### src/rtl/axis_rr_packet_arbiter.sv
// Packet-locked round-robin arbiter: R AXI-Stream sources share one downstream stream.
// The winner owns axis_out until its tlast beat handshakes, then the next source in rotation wins.
module axis_rr_packet_arbiter #(
  parameter int unsigned R      = 4,
  parameter int unsigned N      = 8,
  parameter int unsigned I      = 1,
  parameter int unsigned D      = 1,
  parameter int unsigned U      = 1,
  parameter bit          TAG_ID = 1'b0,
  localparam int unsigned GW    = (R > 1) ? $clog2(R) : 1
) (
  input  logic                      aclk,
  input  logic                      aresetn,

  input  logic [R-1:0]              axis_in_tvalid,
  output logic [R-1:0]              axis_in_tready,
  input  logic [R-1:0][8*N-1:0]     axis_in_tdata,
  input  logic [R-1:0][N-1:0]       axis_in_tkeep,
  input  logic [R-1:0][N-1:0]       axis_in_tstrb,
  input  logic [R-1:0]              axis_in_tlast,
  input  logic [R-1:0][I-1:0]       axis_in_tid,
  input  logic [R-1:0][D-1:0]       axis_in_tdest,
  input  logic [R-1:0][U-1:0]       axis_in_tuser,

  output logic                      axis_out_tvalid,
  input  logic                      axis_out_tready,
  output logic [8*N-1:0]            axis_out_tdata,
  output logic [N-1:0]              axis_out_tkeep,
  output logic [N-1:0]              axis_out_tstrb,
  output logic                      axis_out_tlast,
  output logic [I-1:0]              axis_out_tid,
  output logic [D-1:0]              axis_out_tdest,
  output logic [U-1:0]              axis_out_tuser,

  output logic [GW-1:0]             grant,
  output logic                      busy
);

  typedef enum logic [0:0] {StIdle, StLock} state_e;

  state_e        state_q, state_d;
  logic [GW-1:0] grant_q, grant_d;
  logic [GW-1:0] ptr_q, ptr_d;

  logic          found;
  logic [GW-1:0] pick;
  logic [GW:0]   sum;
  logic [GW-1:0] idx;

  // First requester at or after ptr, wrapping modulo R (works for non-power-of-2 R).
  always_comb begin
    found = 1'b0;
    pick  = ptr_q;
    sum   = '0;
    idx   = '0;
    for (int unsigned k = 0; k < R; k++) begin
      sum = {1'b0, ptr_q} + (GW+1)'(k);
      if (sum >= (GW+1)'(R)) begin
        sum = sum - (GW+1)'(R);
      end
      idx = sum[GW-1:0];
      if (!found && axis_in_tvalid[idx]) begin
        found = 1'b1;
        pick  = idx;
      end
    end
  end

  // Payload mux follows the registered grant; only tvalid/tready are gated by state.
  always_comb begin
    axis_out_tdata  = axis_in_tdata[grant_q];
    axis_out_tkeep  = axis_in_tkeep[grant_q];
    axis_out_tstrb  = axis_in_tstrb[grant_q];
    axis_out_tlast  = axis_in_tlast[grant_q];
    axis_out_tdest  = axis_in_tdest[grant_q];
    axis_out_tuser  = axis_in_tuser[grant_q];
    axis_out_tvalid = (state_q == StLock) && axis_in_tvalid[grant_q];
    axis_in_tready  = '0;
    if (state_q == StLock) begin
      axis_in_tready[grant_q] = axis_out_tready;
    end
  end

  if (TAG_ID) begin : g_tag_id
    assign axis_out_tid = I'(grant_q);
  end else begin : g_pass_id
    assign axis_out_tid = axis_in_tid[grant_q];
  end

  always_comb begin
    state_d = state_q;
    grant_d = grant_q;
    ptr_d   = ptr_q;
    unique case (state_q)
      StIdle: begin
        if (found) begin
          grant_d = pick;
          state_d = StLock;
        end
      end
      StLock: begin
        if (axis_out_tvalid && axis_out_tready && axis_out_tlast) begin
          ptr_d   = (grant_q == GW'(R - 1)) ? '0 : grant_q + 1'b1;
          state_d = StIdle;
        end
      end
      default: state_d = StIdle;
    endcase
  end

  always_ff @(posedge aclk or negedge aresetn) begin
    if (!aresetn) begin
      state_q <= StIdle;
      grant_q <= '0;
      ptr_q   <= '0;
    end else begin
      state_q <= state_d;
      grant_q <= grant_d;
      ptr_q   <= ptr_d;
    end
  end

  assign grant = grant_q;
  assign busy  = (state_q == StLock);

endmodule

### config.mk
export PLATFORM = asap7
export DESIGN_NAME = axis_rr_packet_arbiter
export DESIGN_NICKNAME = d
export VERILOG_FILES = /design/src/rtl/axis_rr_packet_arbiter.sv
export SDC_FILE = /design/constraint.sdc
export NUM_CORES = 1
export LEC_CHECK = 0
export BUFFER_PORTS_ARGS = -buffer_cell BUFx2_ASAP7_75t_R
export CORE_AREA = 1 1 14.1 14.3
export CORNER = BC
export DETAILED_ROUTE_END_ITERATION = 12
export DIE_AREA = 0 0 15.1 15.3
export HOLD_SLACK_MARGIN = 8.0
export PLACE_DENSITY = 0.74
export SYNTH_ARGS = -nofsm -noshare
export SYNTH_HDL_FRONTEND = slang
export SYNTH_SLANG_ARGS = --single-unit
### constraint.sdc
# times in ps, capacitances in fF
create_clock -name aclk -period 405 [get_ports aclk]
set_input_delay 20.25 -clock aclk [delete_from_list [all_inputs] [get_ports aclk]]
set_output_delay 20.25 -clock aclk [all_outputs]
set_load 3 [all_outputs]
# Word-level counts from Yosys, hierarchy flattened
# Cells that the tools add are included.
[word_totals]
ff_bits = 5
latch_bits = 0
mem_bits_rw = 0
mem_bits_ro = 0
out_inout_bits = 92
word_cells = 79
memories = 0
[classes]
addsub = 8
mul = 0
div_mod_pow = 0
magnitude_cmp = 10
eq_ne = 1
shifts = 0
n_mux = 43
bitwise_logic = 2
n_reduce_logical = 12
[ops]
columns = ["cell", "count"]
rows = [
  ["binary-select mux 64 bit (select 2 bit)", 1],
  ["two-way mux 64 bit", 1],
  ["binary-select mux 8 bit (select 2 bit)", 2],
  ["binary-select mux 1 bit (select 2 bit)", 9],
  ["two-way mux 2 bit", 9],
  ["two-way mux 1 bit", 16],
  ["two-way mux 8 bit", 2],
  ["less-than comparator 2 x 3 -> 1 bit, second input constant", 5],
  ["greater-or-equal comparator 3 bit, second input constant", 3],
  ["subtractor 2 x 1 -> 2 bit, second input constant", 4],
  ["logical AND 1 bit", 7],
  ["adder 2 x 2 -> 3 bit, second input constant", 2],
  ["AND 4 bit", 1],
  ["two-way mux 4 bit", 1],
  ["AND reduction 2 bit", 2],
  ["adder 2 x 1 -> 3 bit, second input constant", 1],
  ["greater-or-equal comparator 2 x 3 -> 1 bit, second input constant", 1],
  ["logical NOT 1 bit", 3],
  ["adder 2 x 1 -> 2 bit, second input constant", 1],
  ["demux 1 bit (select 2 bit)", 1],
  ["== test 2 bit, second input constant", 1],
  ["greater-or-equal comparator 2 x 1 -> 1 bit, second input constant", 1],
  ["case mux 1 bit (2 select lines)", 1],
  ["inverter 1 bit", 1],
]

# Depth between registers and ports, before layout
# Gate-level depths: netlist (run 1).
[logic_depth]
ltp_word = 16
ltp_mapped = 7
depth_no_buf = 5

# Worst setup path after synthesis (run 1)
# Ideal clock, no wire load.
[synth_path]
path_kind = "register to output"
start = "register grant_q[1], in the netlist grant[1]"
end = "output axis_out_tkeep[1]"
arrival_ps = 165.7
required_ps = 384.8
setup_slack_ps = 219.0
stages_incl_launch_ff = 8
n_path_buf = 3
cell_sequence = "DFFASRHQNx1 > BUFx6f > INVx1 > BUFx2 > BUFx2 > AO21x1 > OR2x2 > OA21x2"
[synth_between]
elab_chain_len = 2
[synth_rtl]
columns = ["element", "line", "text"]
rows = [
  ["from (decl)", "42", "logic [GW-1:0] grant_q, grant_d;"],
  ["from (signal assigned)", "118", "grant_q <= grant_d;"],
  ["binary-select mux 8 bit (select 2 bit)", "72", "axis_out_tkeep = axis_in_tkeep[grant_q];"],
  ["two-way mux 8 bit (implied by the code)", "72", ""],
  ["to (decl)", "28", "output logic [N-1:0] axis_out_tkeep,"],
]
# No other way between the ends. The select of a mux whose other input is x is not followed.

# Worst setup path in the final report (run 1)
[layout_path]
start = "register grant_q[1], in the netlist grant[1]"
end = "output axis_out_tstrb[5]"
[layout_between]
elab_chain_len = 2
[layout_rtl]
columns = ["element", "line", "text"]
rows = [
  ["binary-select mux 8 bit (select 2 bit)", "73", "axis_out_tstrb = axis_in_tstrb[grant_q];"],
  ["two-way mux 8 bit (implied by the code)", "73", ""],
  ["to (decl)", "29", "output logic [N-1:0] axis_out_tstrb,"],
]
# No other way between the ends. The select of a mux whose other input is x is not followed.

==> report_table.html, run 1 <==
<table>
<tr><th>Metric</th><th>Value</th></tr>
<tr><th colspan="2">STA</th></tr>
<tr><td>Total count of hold-check failures in the final report</td><td>0</td></tr>
<tr><td>Crit path setup slack, layout</td><td>-35.77 ps</td></tr>
<tr><td>Post-Route Skew</td><td>0.6876 ps</td></tr>
<tr><td>Final setup violation count</td><td>34</td></tr>
<tr><td>Setup repair after global routing missed its margin</td><td>no</td></tr>
<tr><td>Worst Tran Pin Value</td><td>527.0 ps</td></tr>
<tr><td>Tcrit/Tclk final</td><td>1.088</td></tr>
<tr><td>Fin. max-slew vios</td><td>110</td></tr>
<tr><td>Tmin final</td><td>approximately 440 ps</td></tr>
<tr><td>F_max</td><td>2.269 GHz</td></tr>
<tr><td>Normalized max-slew margin</td><td>-0.6467</td></tr>
<tr><td>Hold slack</td><td>16.22 ps</td></tr>
<tr><th colspan="2">Global route</th></tr>
<tr><td>Largest net degree at the start of global routing</td><td>180</td></tr>
<tr><td>Global routing M3 resource utilization</td><td>0.1819</td></tr>
<tr><td>Gr busiest metal</td><td>M2</td></tr>
<tr><td>Global-route wire length before repair</td><td>3.295 mm</td></tr>
<tr><td>Global routing M2 resource utilization</td><td>0.2256</td></tr>
<tr><td>Via count of the first global-routing pass</td><td>6779</td></tr>
<tr><td>Overflow left after global routing</td><td>0</td></tr>
<tr><td>Global router's overall resource usage</td><td>0.1102</td></tr>
<tr><td>Global routing M4 resource utilization</td><td>0.06260</td></tr>
<tr><th colspan="2">Final layout</th></tr>
<tr><td>Design Area, Final</td><td>87.07 um^2</td></tr>
<tr><td>Area overhead of the layout relative to synthesis</td><td>56.99%</td></tr>
<tr><td>Nets</td><td>1350</td></tr>
<tr><td>Antenna diode count</td><td>0</td></tr>
<tr><td>Layout cell share with drive strength beyond 1</td><td>0.7883</td></tr>
<tr><th colspan="2">Drt</th></tr>
<tr><td>M4 WL post-DR</td><td>about 380 um</td></tr>
<tr><td>Final WL</td><td>roughly 2.3 mm</td></tr>
<tr><td>Total vias in the final route</td><td>7012</td></tr>
<tr><td>DRC viols</td><td>0</td></tr>
<tr><td>M3 WL post-DR</td><td>846 um</td></tr>
<tr><td>Detailed-routing wirelength on M2</td><td>a little over 700 um</td></tr>
<tr><td>Number of antenna-violating nets in the routed design</td><td>0</td></tr>
<tr><td>Number of search-and-repair iterations in the first detailed-routing pass</td><td>3</td></tr>
<tr><td>Avg Vias per Cell</td><td>6.363</td></tr>
<tr><td>Routed wire per std cell</td><td>2.043 um</td></tr>
<tr><td>Starting DRT DRC Count</td><td>168</td></tr>
<tr><th colspan="2">Hold path</th></tr>
<tr><td>Hold Crit Class</td><td>in2async</td></tr>
<tr><th colspan="2">Clocking</th></tr>
<tr><td>Clock insertion delay at the later pin of the skew report</td><td>34 ps</td></tr>
<tr><td>Clock transition at the registers of the reported paths</td><td>around 8.5 ps</td></tr>
<tr><td>Number of buffers added to fix hold violations after cts</td><td>3</td></tr>
<tr><td>CTS sink count</td><td>5</td></tr>
<tr><td>Clock tree from TritonCTS</td><td>done</td></tr>
<tr><td>Deepest level of the CTS H-tree</td><td>1</td></tr>
<tr><td>PostCTS Resize Cnt</td><td>0</td></tr>
<tr><td>Number of buffers created by CTS</td><td>3</td></tr>
<tr><td>Post-CTS setup buffer count</td><td>0</td></tr>
<tr><td>Root Buffer Master</td><td>BUFx4_ASAP7_75t_R</td></tr>
<tr><td>Number of buffers on the longest clock path</td><td>2</td></tr>
<tr><th colspan="2">Synth</th></tr>
<tr><td>Number of synthesized register bits</td><td>5</td></tr>
<tr><td>Post-synthesis async set-or-reset flop share</td><td>1.000</td></tr>
<tr><td>Post-Synthesis Cells</td><td>612</td></tr>
<tr><td>Post-Syn Area per Cell</td><td>around 0.09 um^2</td></tr>
<tr><td>Most used flip-flop cell after synthesis</td><td>DFFASRHQNx1_ASAP7_75t_R</td></tr>
<tr><td>Post-synthesis cell type count</td><td>23</td></tr>
<tr><td>Most area-hungry cell type in the Yosys netlist</td><td>AND2x2_ASAP7_75t_R</td></tr>
<tr><td>Sequential area share after synthesis</td><td>0.03417</td></tr>
<tr><td>Netlist Area Pre-Place</td><td>between 50 and 60 um^2</td></tr>
<tr><td>Yosys warnings</td><td>1</td></tr>
<tr><td>Biggest area contributors in the synthesized netlist</td><td>AND2x2_ASAP7_75t_R, AO21x1_ASAP7_75t_R, OA21x2_ASAP7_75t_R, OR2x2_ASAP7_75t_R, BUFx2_ASAP7_75t_R</td></tr>
<tr><td>Synth top cells by count</td><td>AND2x2_ASAP7_75t_R, AO21x1_ASAP7_75t_R, OA21x2_ASAP7_75t_R</td></tr>
<tr><td>Portion of synthesized cell area occupied by the leading cell type</td><td>0.2666</td></tr>
<tr><th colspan="2">Floorplan</th></tr>
<tr><td>Die Span Y</td><td>between 15 and 20 um</td></tr>
<tr><td>Top Ports</td><td>between 400 and 500</td></tr>
<tr><td>Effective utilization at floorplan</td><td>0.3275</td></tr>
<tr><td>Floorplan die area</td><td>between 200 and 250 um^2</td></tr>
<tr><td>Cell row count</td><td>between 40 and 50</td></tr>
<tr><td>Area of the core region</td><td>169.4 um^2</td></tr>
<tr><td>Horiz. Die Dim</td><td>between 15 and 20 um</td></tr>
<tr><th colspan="2">Setup path</th></tr>
<tr><td>Worst setup path class</td><td>reg2out</td></tr>
<tr><td>Arrival time at the worst endpoint</td><td>around 420 ps</td></tr>
<tr><td>Max Fanout on Critical Path</td><td>179</td></tr>
<tr><td>Launch point of the worst path</td><td>grant[1]</td></tr>
<tr><td>CP startpoint kind</td><td>flip-flop</td></tr>
<tr><td>Critical path capture point type</td><td>primary output</td></tr>
<tr><td>Crit path required time</td><td>385 ps</td></tr>
<tr><td>FF-to-FF Start</td><td>grant[1]</td></tr>
<tr><th colspan="2">Outcome</th></tr>
<tr><td>Result of the run</td><td>complete, but fails checks</td></tr>
<tr><td>Failing checks</td><td>slew limit, setup timing</td></tr>
<tr><th colspan="2">Place</th></tr>
<tr><td>Number of input and output port buffers inserted</td><td>434</td></tr>
<tr><td>Post-detailed-placement half-perimeter wirelength</td><td>1.830 mm</td></tr>
<tr><td>Cell Area, Placed</td><td>between 80 and 90 um^2</td></tr>
<tr><td>Final estimated routing congestion in global placement</td><td>0.5939</td></tr>
<tr><th colspan="2">Power</th></tr>
<tr><td>Peak supply drop</td><td>0.006273 V</td></tr>
<tr><td>Reported leakage power</td><td>0.06026 uW</td></tr>
<tr><td>Power per cell area</td><td>roughly 19000 nW/um^2</td></tr>
<tr><th colspan="2">Flow run</th></tr>
<tr><td>Maximum capacitance violations</td><td>0</td></tr>
</table>
power by group:
part / leakage, uW / internal (uW) / switching [uW] / total (uW)
Sequential: 0.000620 / 30.9 / 12.0 / 42.9
Combinational: 0.0594 / 909 / 709 / 1620
Clock: 0.000272 / 20.7 / 7.99 / 28.7
worst paths after layout:
path | endpoint | slack (ps) | depth (start not counted)
setup / recovery | axis_out_tstrb[5] | -36 | 6
hold / removal | ptr_q[0] | 16 | 4
setup reg to reg | ptr_q[1] | -7 | 5
hold reg to reg | ptr_q[0] | 55 | 2
max in group asynchronous | busy | 378 | 4
min in group aclk | grant[1] | 28 | 4
registers in the layout (all words and copies together) (netlist names):
register  count
ptr_q         2
busy          1
grant         2
cell families (layout without fill, tap and decap cells):
logic type             count (synthesis)  after routing  share of synthesized area
AND/OR/NAND/NOR                      275            275                     0.4348
other                                  1              5                  0.0007886
AO/OA/AOI/OAI                        262            262                     0.4403
buffers and inverters                 68            458                    0.08701
XOR/XNOR                               1              1                   0.002892
flip-flops                             5              5                    0.03417
layout make-up:
cell class              count  area (um^2)
flip-flops and latches      5        1.895
clock buffers               4       0.3791
multi-input cells         538        48.70
inverters                  11       0.5249
tie cells                   5       0.2187
fillers                   997        82.29
well taps                  96        2.799
repair buffers            443        32.56
critical path, stage by stage (launching register included):
cell                     delay [ps]
DFFASRHQNx1_ASAP7_75t_R          49
BUFx6f_ASAP7_75t_R               33
AND2x2_ASAP7_75t_R               77
AO21x1_ASAP7_75t_R               17
OR2x2_ASAP7_75t_R                18
OA21x2_ASAP7_75t_R               13
BUFx2_ASAP7_75t_R                17
cells in the final DEF, fill, tap and decap left out:
| cell | n |
|---|---|
| OR4x1_ASAP7_75t_R | 1 |
| OA211x2_ASAP7_75t_R | 4 |
| OR2x2_ASAP7_75t_R | 84 |
| OR3x1_ASAP7_75t_R | 3 |
| NOR2x1_ASAP7_75t_R | 2 |
| XOR2x2_ASAP7_75t_R | 1 |
| INVx2_ASAP7_75t_R | 1 |
| AO221x1_ASAP7_75t_R | 1 |
| AOI21x1_ASAP7_75t_R | 1 |
| BUFx3_ASAP7_75t_R | 3 |
| OA21x2_ASAP7_75t_R | 86 |
| NAND2x1_ASAP7_75t_R | 9 |
| AND4x1_ASAP7_75t_R | 1 |
| BUFx4_ASAP7_75t_R | 3 |
| BUFx6f_ASAP7_75t_R | 3 |
| AND3x1_ASAP7_75t_R | 5 |
| OR5x1_ASAP7_75t_R | 1 |
| BUFx2_ASAP7_75t_R | 438 |
| INVx1_ASAP7_75t_R | 9 |
| DFFASRHQNx1_ASAP7_75t_R | 5 |
| AO22x1_ASAP7_75t_R | 1 |
| TIEHIx1_ASAP7_75t_R | 5 |
| INVx3_ASAP7_75t_R | 1 |
| AND2x2_ASAP7_75t_R | 169 |
| AO21x1_ASAP7_75t_R | 169 |
layer usage:
metal	up-vias	share of wire
M2	3267	0.32
M7	-	0
M3	645	0.38
M1	2833	-
M6	0	0
M4	267	0.17
M5	0	0.14
stage by stage:
stage | TNS (ps) | utilization | setup WS [ps] | cells | power, uW
floorplan | 0 | - | 219.0 | 616 | 1254
global placement | 0 | 0.5106 | 144.5 | 1095 | 1610
detailed placement | 0 | 0.5106 | 146.8 | 1095 | 1611
CTS | 0 | 0.5141 | 117.9 | 1102 | 1644
global route | 0 | 0.5141 | 63.28 | 1102 | 1717
finish | -640.7 | 0.5141 | -35.77 | 1102 | 1689
No activity file was read; power rests on OpenSTA's default activity.
==> inputs of run 2 (changes only) <==
- ABC_AREA: not set -> 1
- PLACE_DENSITY: 0.74 -> 0.62
==> run 2 against run 1 <==
Effect of this change: sequential power increased by 24%; critical path depth decreased by 1; first-iteration DRC count increased by 57%; power decreased by 28%; count of clock-buffer cells in the layout unchanged; die area unchanged; combinational power decreased by 30%; utilization decreased by 10 points; final cell count decreased by 27%; non-clock buffer count unchanged; the flow now finishes without violations; largest power group unchanged; flip-flop and latch count unchanged; register-to-register slack improved by 150 ps.
==> report_table.html, run 2 <==
<table>
<tr><th>Metric</th><th>Value</th></tr>
<tr><th colspan="2">Outcome</th></tr>
<tr><td>Result of the run</td><td>complete, no violations (was complete, but fails checks)</td></tr>
<tr><th colspan="2">Clocking</th></tr>
<tr><td>Number of buffers created by CTS</td><td>3 (unchanged)</td></tr>
<tr><td>PostCTS Resize Cnt</td><td>0 (unchanged)</td></tr>
<tr><td>Root Buffer Master</td><td>BUFx4_ASAP7_75t_R (unchanged)</td></tr>
<tr><td>CTS sink count</td><td>5 (unchanged)</td></tr>
<tr><td>Clock tree from TritonCTS</td><td>done (unchanged)</td></tr>
<tr><td>Number of buffers on the longest clock path</td><td>2 (unchanged)</td></tr>
<tr><td>Deepest level of the CTS H-tree</td><td>1 (unchanged)</td></tr>
<tr><td>Clock insertion delay at the later pin of the skew report</td><td>33 ps (was 34 ps)</td></tr>
<tr><td>Clock transition at the registers of the reported paths</td><td>8 ps (about the same)</td></tr>
<tr><th colspan="2">Global route</th></tr>
<tr><td>Largest net degree at the start of global routing</td><td>62 (was 180)</td></tr>
<tr><td>Global-route wire length before repair</td><td>3.319 mm (was 3.295 mm)</td></tr>
<tr><td>Overflow left after global routing</td><td>0 (unchanged)</td></tr>
<tr><td>Via count of the first global-routing pass</td><td>5715 (was 6779)</td></tr>
<tr><td>Global router's overall resource usage</td><td>0.1166 (was 0.1102)</td></tr>
<tr><th colspan="2">Place</th></tr>
<tr><td>Number of input and output port buffers inserted</td><td>434 (unchanged)</td></tr>
<tr><td>DP Cell Count</td><td>799 (was 1095)</td></tr>
<tr><td>Final estimated routing congestion in global placement</td><td>0.6288 (was 0.5939)</td></tr>
<tr><td>Post-detailed-placement half-perimeter wirelength</td><td>2.039 mm (was 1.830 mm)</td></tr>
<tr><td>Post-Place Setup Slack</td><td>145.0 ps (was 146.8 ps)</td></tr>
<tr><th colspan="2">Synth</th></tr>
<tr><td>Biggest area contributors in the synthesized netlist</td><td>AO221x1_ASAP7_75t_R, AO22x1_ASAP7_75t_R, BUFx2_ASAP7_75t_R, NOR2x1_ASAP7_75t_R, DFFASRHQNx1_ASAP7_75t_R (was AND2x2_ASAP7_75t_R, AO21x1_ASAP7_75t_R, OA21x2_ASAP7_75t_R, OR2x2_ASAP7_75t_R, BUFx2_ASAP7_75t_R)</td></tr>
<tr><td>Post-Synthesis Cells</td><td>298 (was 612)</td></tr>
<tr><td>Post-synthesis cell type count</td><td>26 (was 23)</td></tr>
<tr><td>Post-synthesis async set-or-reset flop share</td><td>1.000 (unchanged)</td></tr>
<tr><td>Number of synthesized register bits</td><td>5 (unchanged)</td></tr>
<tr><td>Netlist Area Pre-Place</td><td>36.63 um^2 (was 55.46 um^2)</td></tr>
<tr><td>Sequential area share after synthesis</td><td>0.05175 (was 0.03417)</td></tr>
<tr><td>Most used flip-flop cell after synthesis</td><td>DFFASRHQNx1_ASAP7_75t_R (unchanged)</td></tr>
<tr><td>Most area-hungry cell type in the Yosys netlist</td><td>AO221x1_ASAP7_75t_R (was AND2x2_ASAP7_75t_R)</td></tr>
<tr><td>Post-Syn Area per Cell</td><td>0.1229 um^2 (was 0.09062 um^2)</td></tr>
<tr><td>Synth top cells by count</td><td>AO22x1_ASAP7_75t_R, AO221x1_ASAP7_75t_R, BUFx2_ASAP7_75t_R (was AND2x2_ASAP7_75t_R, AO21x1_ASAP7_75t_R, OA21x2_ASAP7_75t_R)</td></tr>
<tr><td>Yosys warnings</td><td>1 (unchanged)</td></tr>
<tr><td>Cell with the most instances after synthesis</td><td>AO22x1_ASAP7_75t_R</td></tr>
<tr><td>Portion of synthesized cell area occupied by the leading cell type</td><td>0.3304 (was 0.2666)</td></tr>
<tr><th colspan="2">Setup path</th></tr>
<tr><td>FF-to-FF Start</td><td>ptr_q[0] (was grant[1])</td></tr>
<tr><td>Arrival time at the worst endpoint</td><td>281 ps (was 421 ps)</td></tr>
<tr><td>RR Endpoint</td><td>grant[1] (was ptr_q[1])</td></tr>
<tr><td>CP startpoint kind</td><td>flip-flop (unchanged)</td></tr>
<tr><td>Worst setup path class</td><td>reg2out (unchanged)</td></tr>
<tr><td>Max Fanout on Critical Path</td><td>61 (was 179)</td></tr>
<tr><td>Critical path capture point type</td><td>primary output (unchanged)</td></tr>
<tr><td>Flop2flop setup slack</td><td>148 ps (was -7 ps)</td></tr>
<tr><td>Reg2Reg Depth</td><td>9 (was 5)</td></tr>
<tr><td>Crit path required time</td><td>385 ps (about the same)</td></tr>
<tr><th colspan="2">Floorplan</th></tr>
<tr><td>Effective utilization at floorplan</td><td>0.2163 (was 0.3275)</td></tr>
<tr><td>Area of the core region</td><td>169.4 um^2 (unchanged)</td></tr>
<tr><td>Horiz. Die Dim</td><td>15.10 um (unchanged)</td></tr>
<tr><td>Top Ports</td><td>435 (unchanged)</td></tr>
<tr><td>Floorplan die area</td><td>231.0 um^2 (unchanged)</td></tr>
<tr><td>Cell row count</td><td>48 (unchanged)</td></tr>
<tr><td>Die Span Y</td><td>15.30 um (unchanged)</td></tr>
<tr><th colspan="2">STA</th></tr>
<tr><td>Setup TNS</td><td>0 ps (was -640.7 ps)</td></tr>
<tr><td>Setup repair after global routing missed its margin</td><td>no (unchanged)</td></tr>
<tr><td>Total count of hold-check failures in the final report</td><td>0 (unchanged)</td></tr>
<tr><td>Post-Route Skew</td><td>0.5812 ps (was 0.6876 ps)</td></tr>
<tr><td>Tcrit/Tclk final</td><td>0.7440 (was 1.088)</td></tr>
<tr><td>Final setup violation count</td><td>0 (was 34)</td></tr>
<tr><td>Crit path setup slack, layout</td><td>103.7 ps (was -35.77 ps)</td></tr>
<tr><td>Fin. max-slew vios</td><td>0 (was 110)</td></tr>
<tr><td>Tmin final</td><td>301.3 ps (was 440.8 ps)</td></tr>
<tr><td>F_max</td><td>3.319 GHz (was 2.269 GHz)</td></tr>
<tr><td>Normalized max-slew margin</td><td>0.5748 (was -0.6467)</td></tr>
<tr><td>Worst Tran Pin Value</td><td>136.1 ps (was 527.0 ps)</td></tr>
<tr><th colspan="2">Drt</th></tr>
<tr><td>Total vias in the final route</td><td>6021 (was 7012)</td></tr>
<tr><td>Avg Vias per Cell</td><td>7.470 (was 6.363)</td></tr>
<tr><td>Number of antenna-violating nets in the routed design</td><td>0 (unchanged)</td></tr>
<tr><td>Number of search-and-repair iterations in the first detailed-routing pass</td><td>4 (was 3)</td></tr>
<tr><td>Final WL</td><td>2.428 mm (was 2.251 mm)</td></tr>
<tr><td>Routed wire per std cell</td><td>3.012 um (was 2.043 um)</td></tr>
<tr><td>Starting DRT DRC Count</td><td>263 (was 168)</td></tr>
<tr><td>DRC viols</td><td>0 (unchanged)</td></tr>
<tr><th colspan="2">Power</th></tr>
<tr><td>Switching power of the nets</td><td>655.0 uW (was 729.1 uW)</td></tr>
<tr><td>Power Internal</td><td>554.3 uW (was 960.2 uW)</td></tr>
<tr><td>Switching Share</td><td>0.5416 (was 0.4316)</td></tr>
<tr><td>Reported leakage power</td><td>0.03440 uW (was 0.06026 uW)</td></tr>
<tr><td>Combinational power share</td><td>0.932 (was 0.958)</td></tr>
<tr><td>Reg power frac</td><td>0.044 (was 0.025)</td></tr>
<tr><td>Power per cell area</td><td>17400 nW/um^2 (was 19400 nW/um^2)</td></tr>
<tr><td>Peak supply drop</td><td>0.003386 V (was 0.006273 V)</td></tr>
<tr><td>Clock Power Share</td><td>0.024 (was 0.017)</td></tr>
<tr><th colspan="2">Final layout</th></tr>
<tr><td>Final std cells w/o fill</td><td>806 (was 1102)</td></tr>
<tr><td>Most frequent cells in the layout</td><td>BUFx2_ASAP7_75t_R, AO22x1_ASAP7_75t_R, AO221x1_ASAP7_75t_R, NOR2x1_ASAP7_75t_R, NAND2x1_ASAP7_75t_R (was BUFx2_ASAP7_75t_R, AND2x2_ASAP7_75t_R, AO21x1_ASAP7_75t_R, OA21x2_ASAP7_75t_R, OR2x2_ASAP7_75t_R)</td></tr>
<tr><td>Filler cells</td><td>919 (was 997)</td></tr>
<tr><td>Layout cell share with drive strength beyond 1</td><td>0.6549 (was 0.7883)</td></tr>
<tr><td>Area overhead of the layout relative to synthesis</td><td>89.77% (was 56.99%)</td></tr>
<tr><td>Footprint of the multi-input gates</td><td>30.98 um^2 (was 48.70 um^2)</td></tr>
<tr><td>Antenna diode count</td><td>0 (unchanged)</td></tr>
<tr><td>Sequential cell area</td><td>1.895 um^2 (unchanged)</td></tr>
<tr><td>Most common cell after layout, fill and taps aside</td><td>BUFx2_ASAP7_75t_R (unchanged)</td></tr>
<tr><td>Nets</td><td>1054 (was 1350)</td></tr>
<tr><th colspan="2">Flow run</th></tr>
<tr><td>Maximum capacitance violations</td><td>0 (unchanged)</td></tr>
<tr><th colspan="2">Hold path</th></tr>
<tr><td>Hold Crit Class</td><td>in2async (unchanged)</td></tr>
</table>
-- run 2: cell count changes in the layout (fill, tap and decap cells not counted), sizes merged, moves of 4 or more --
cell | previous run | this run
NAND3 | 0 | 5
OA211 | 4 | 0
OAI21 | 0 | 8
AO22 | 1 | 87
AO221 | 1 | 83
OR2 | 84 | 1
AO21 | 169 | 4
OA21 | 86 | 0
NOR2 | 2 | 22
AND2 | 169 | 5
NAND2 | 9 | 14
-- run 2: critical path, stage by stage (launching register included) --
cell                     delay (ps)
DFFASRHQNx1_ASAP7_75t_R          55
INVx3_ASAP7_75t_R                13
NOR2x1_ASAP7_75t_R               56
BUFx6f_ASAP7_75t_R               40
AO221x1_ASAP7_75t_R              34
BUFx2_ASAP7_75t_R                18
-- run 2: per-layer routing --
metal  wire, um  global-route usage
M7            0                   0
M6            0                   0
M3          897              0.1930
M5          307             0.06979
M2          750              0.2373
M4          472             0.08021
-- run 2: cell type report --
class,instances,area share
Tap cell,96,0.04028
Timing Repair Buffer,443,0.4676
Sequential cell,5,0.02727
Clock buffer,4,0.005454
Multi-Input combinational cell,240,0.4458
Inverter,13,0.01049
Tie cell,5,0.003147
-- run 2: worst max path at each step --
stage,startpoint,end
global route,grant[0],axis_out_tdata[48]
CTS,grant[0],axis_out_tdata[28]
global placement,grant[0],axis_out_tdata[28]
detailed placement,grant[0],axis_out_tdata[28]
finish,grant[1],axis_out_tstrb[6]
floorplan,ptr_q[0],grant[1]
-- run 2: timing repair --
action                                 CTS  global route
hold buffers                             3             0
endpoints found under the hold margin    5             0
setup buffers                            0             0
-- run 2: power by group through the flow --
stage          Combinational [uW]  Clock, uW  Sequential [uW]
2_1_floorplan                 783          0             39.6
3_3_place_gp                 1130          0             53.6
3_5_place_dp                 1130          0             53.5
5_1_grt                      1170       30.2             54.5
4_1_cts                      1130       28.7             53.4
6_report                     1130       28.6             53.3
-- run 2: cell families (layout without fill, tap and decap cells) --
family / count (synthesis) / count (layout) / share of synthesized area
xor gates and xnor gates: 2 / 2 / 0.009554
buffers and inverters: 52 / 460 / 0.1011
and+or+nand+nor: 50 / 50 / 0.1377
DFF: 5 / 5 / 0.05175
other: 1 / 5 / 0.001194
AOI/OAI and AO/OA: 188 / 188 / 0.6986
-- run 2: per-stage QoR --
| step | util | hold slack [ps] | power (uW) | cell area (um^2) |
|---|---|---|---|---|
| after detailed placement | 0.4069 | 21.87 | 1182 | 68.91 |
| after global routing | 0.4104 | 16.80 | 1257 | 69.50 |
| final | 0.4104 | 17.09 | 1209 | 69.50 |
| after floorplan | - | 3.347 | 822.7 | 36.80 |
| after CTS | 0.4104 | 16.14 | 1216 | 69.50 |
| after global placement | 0.4069 | 21.47 | 1185 | 68.91 |
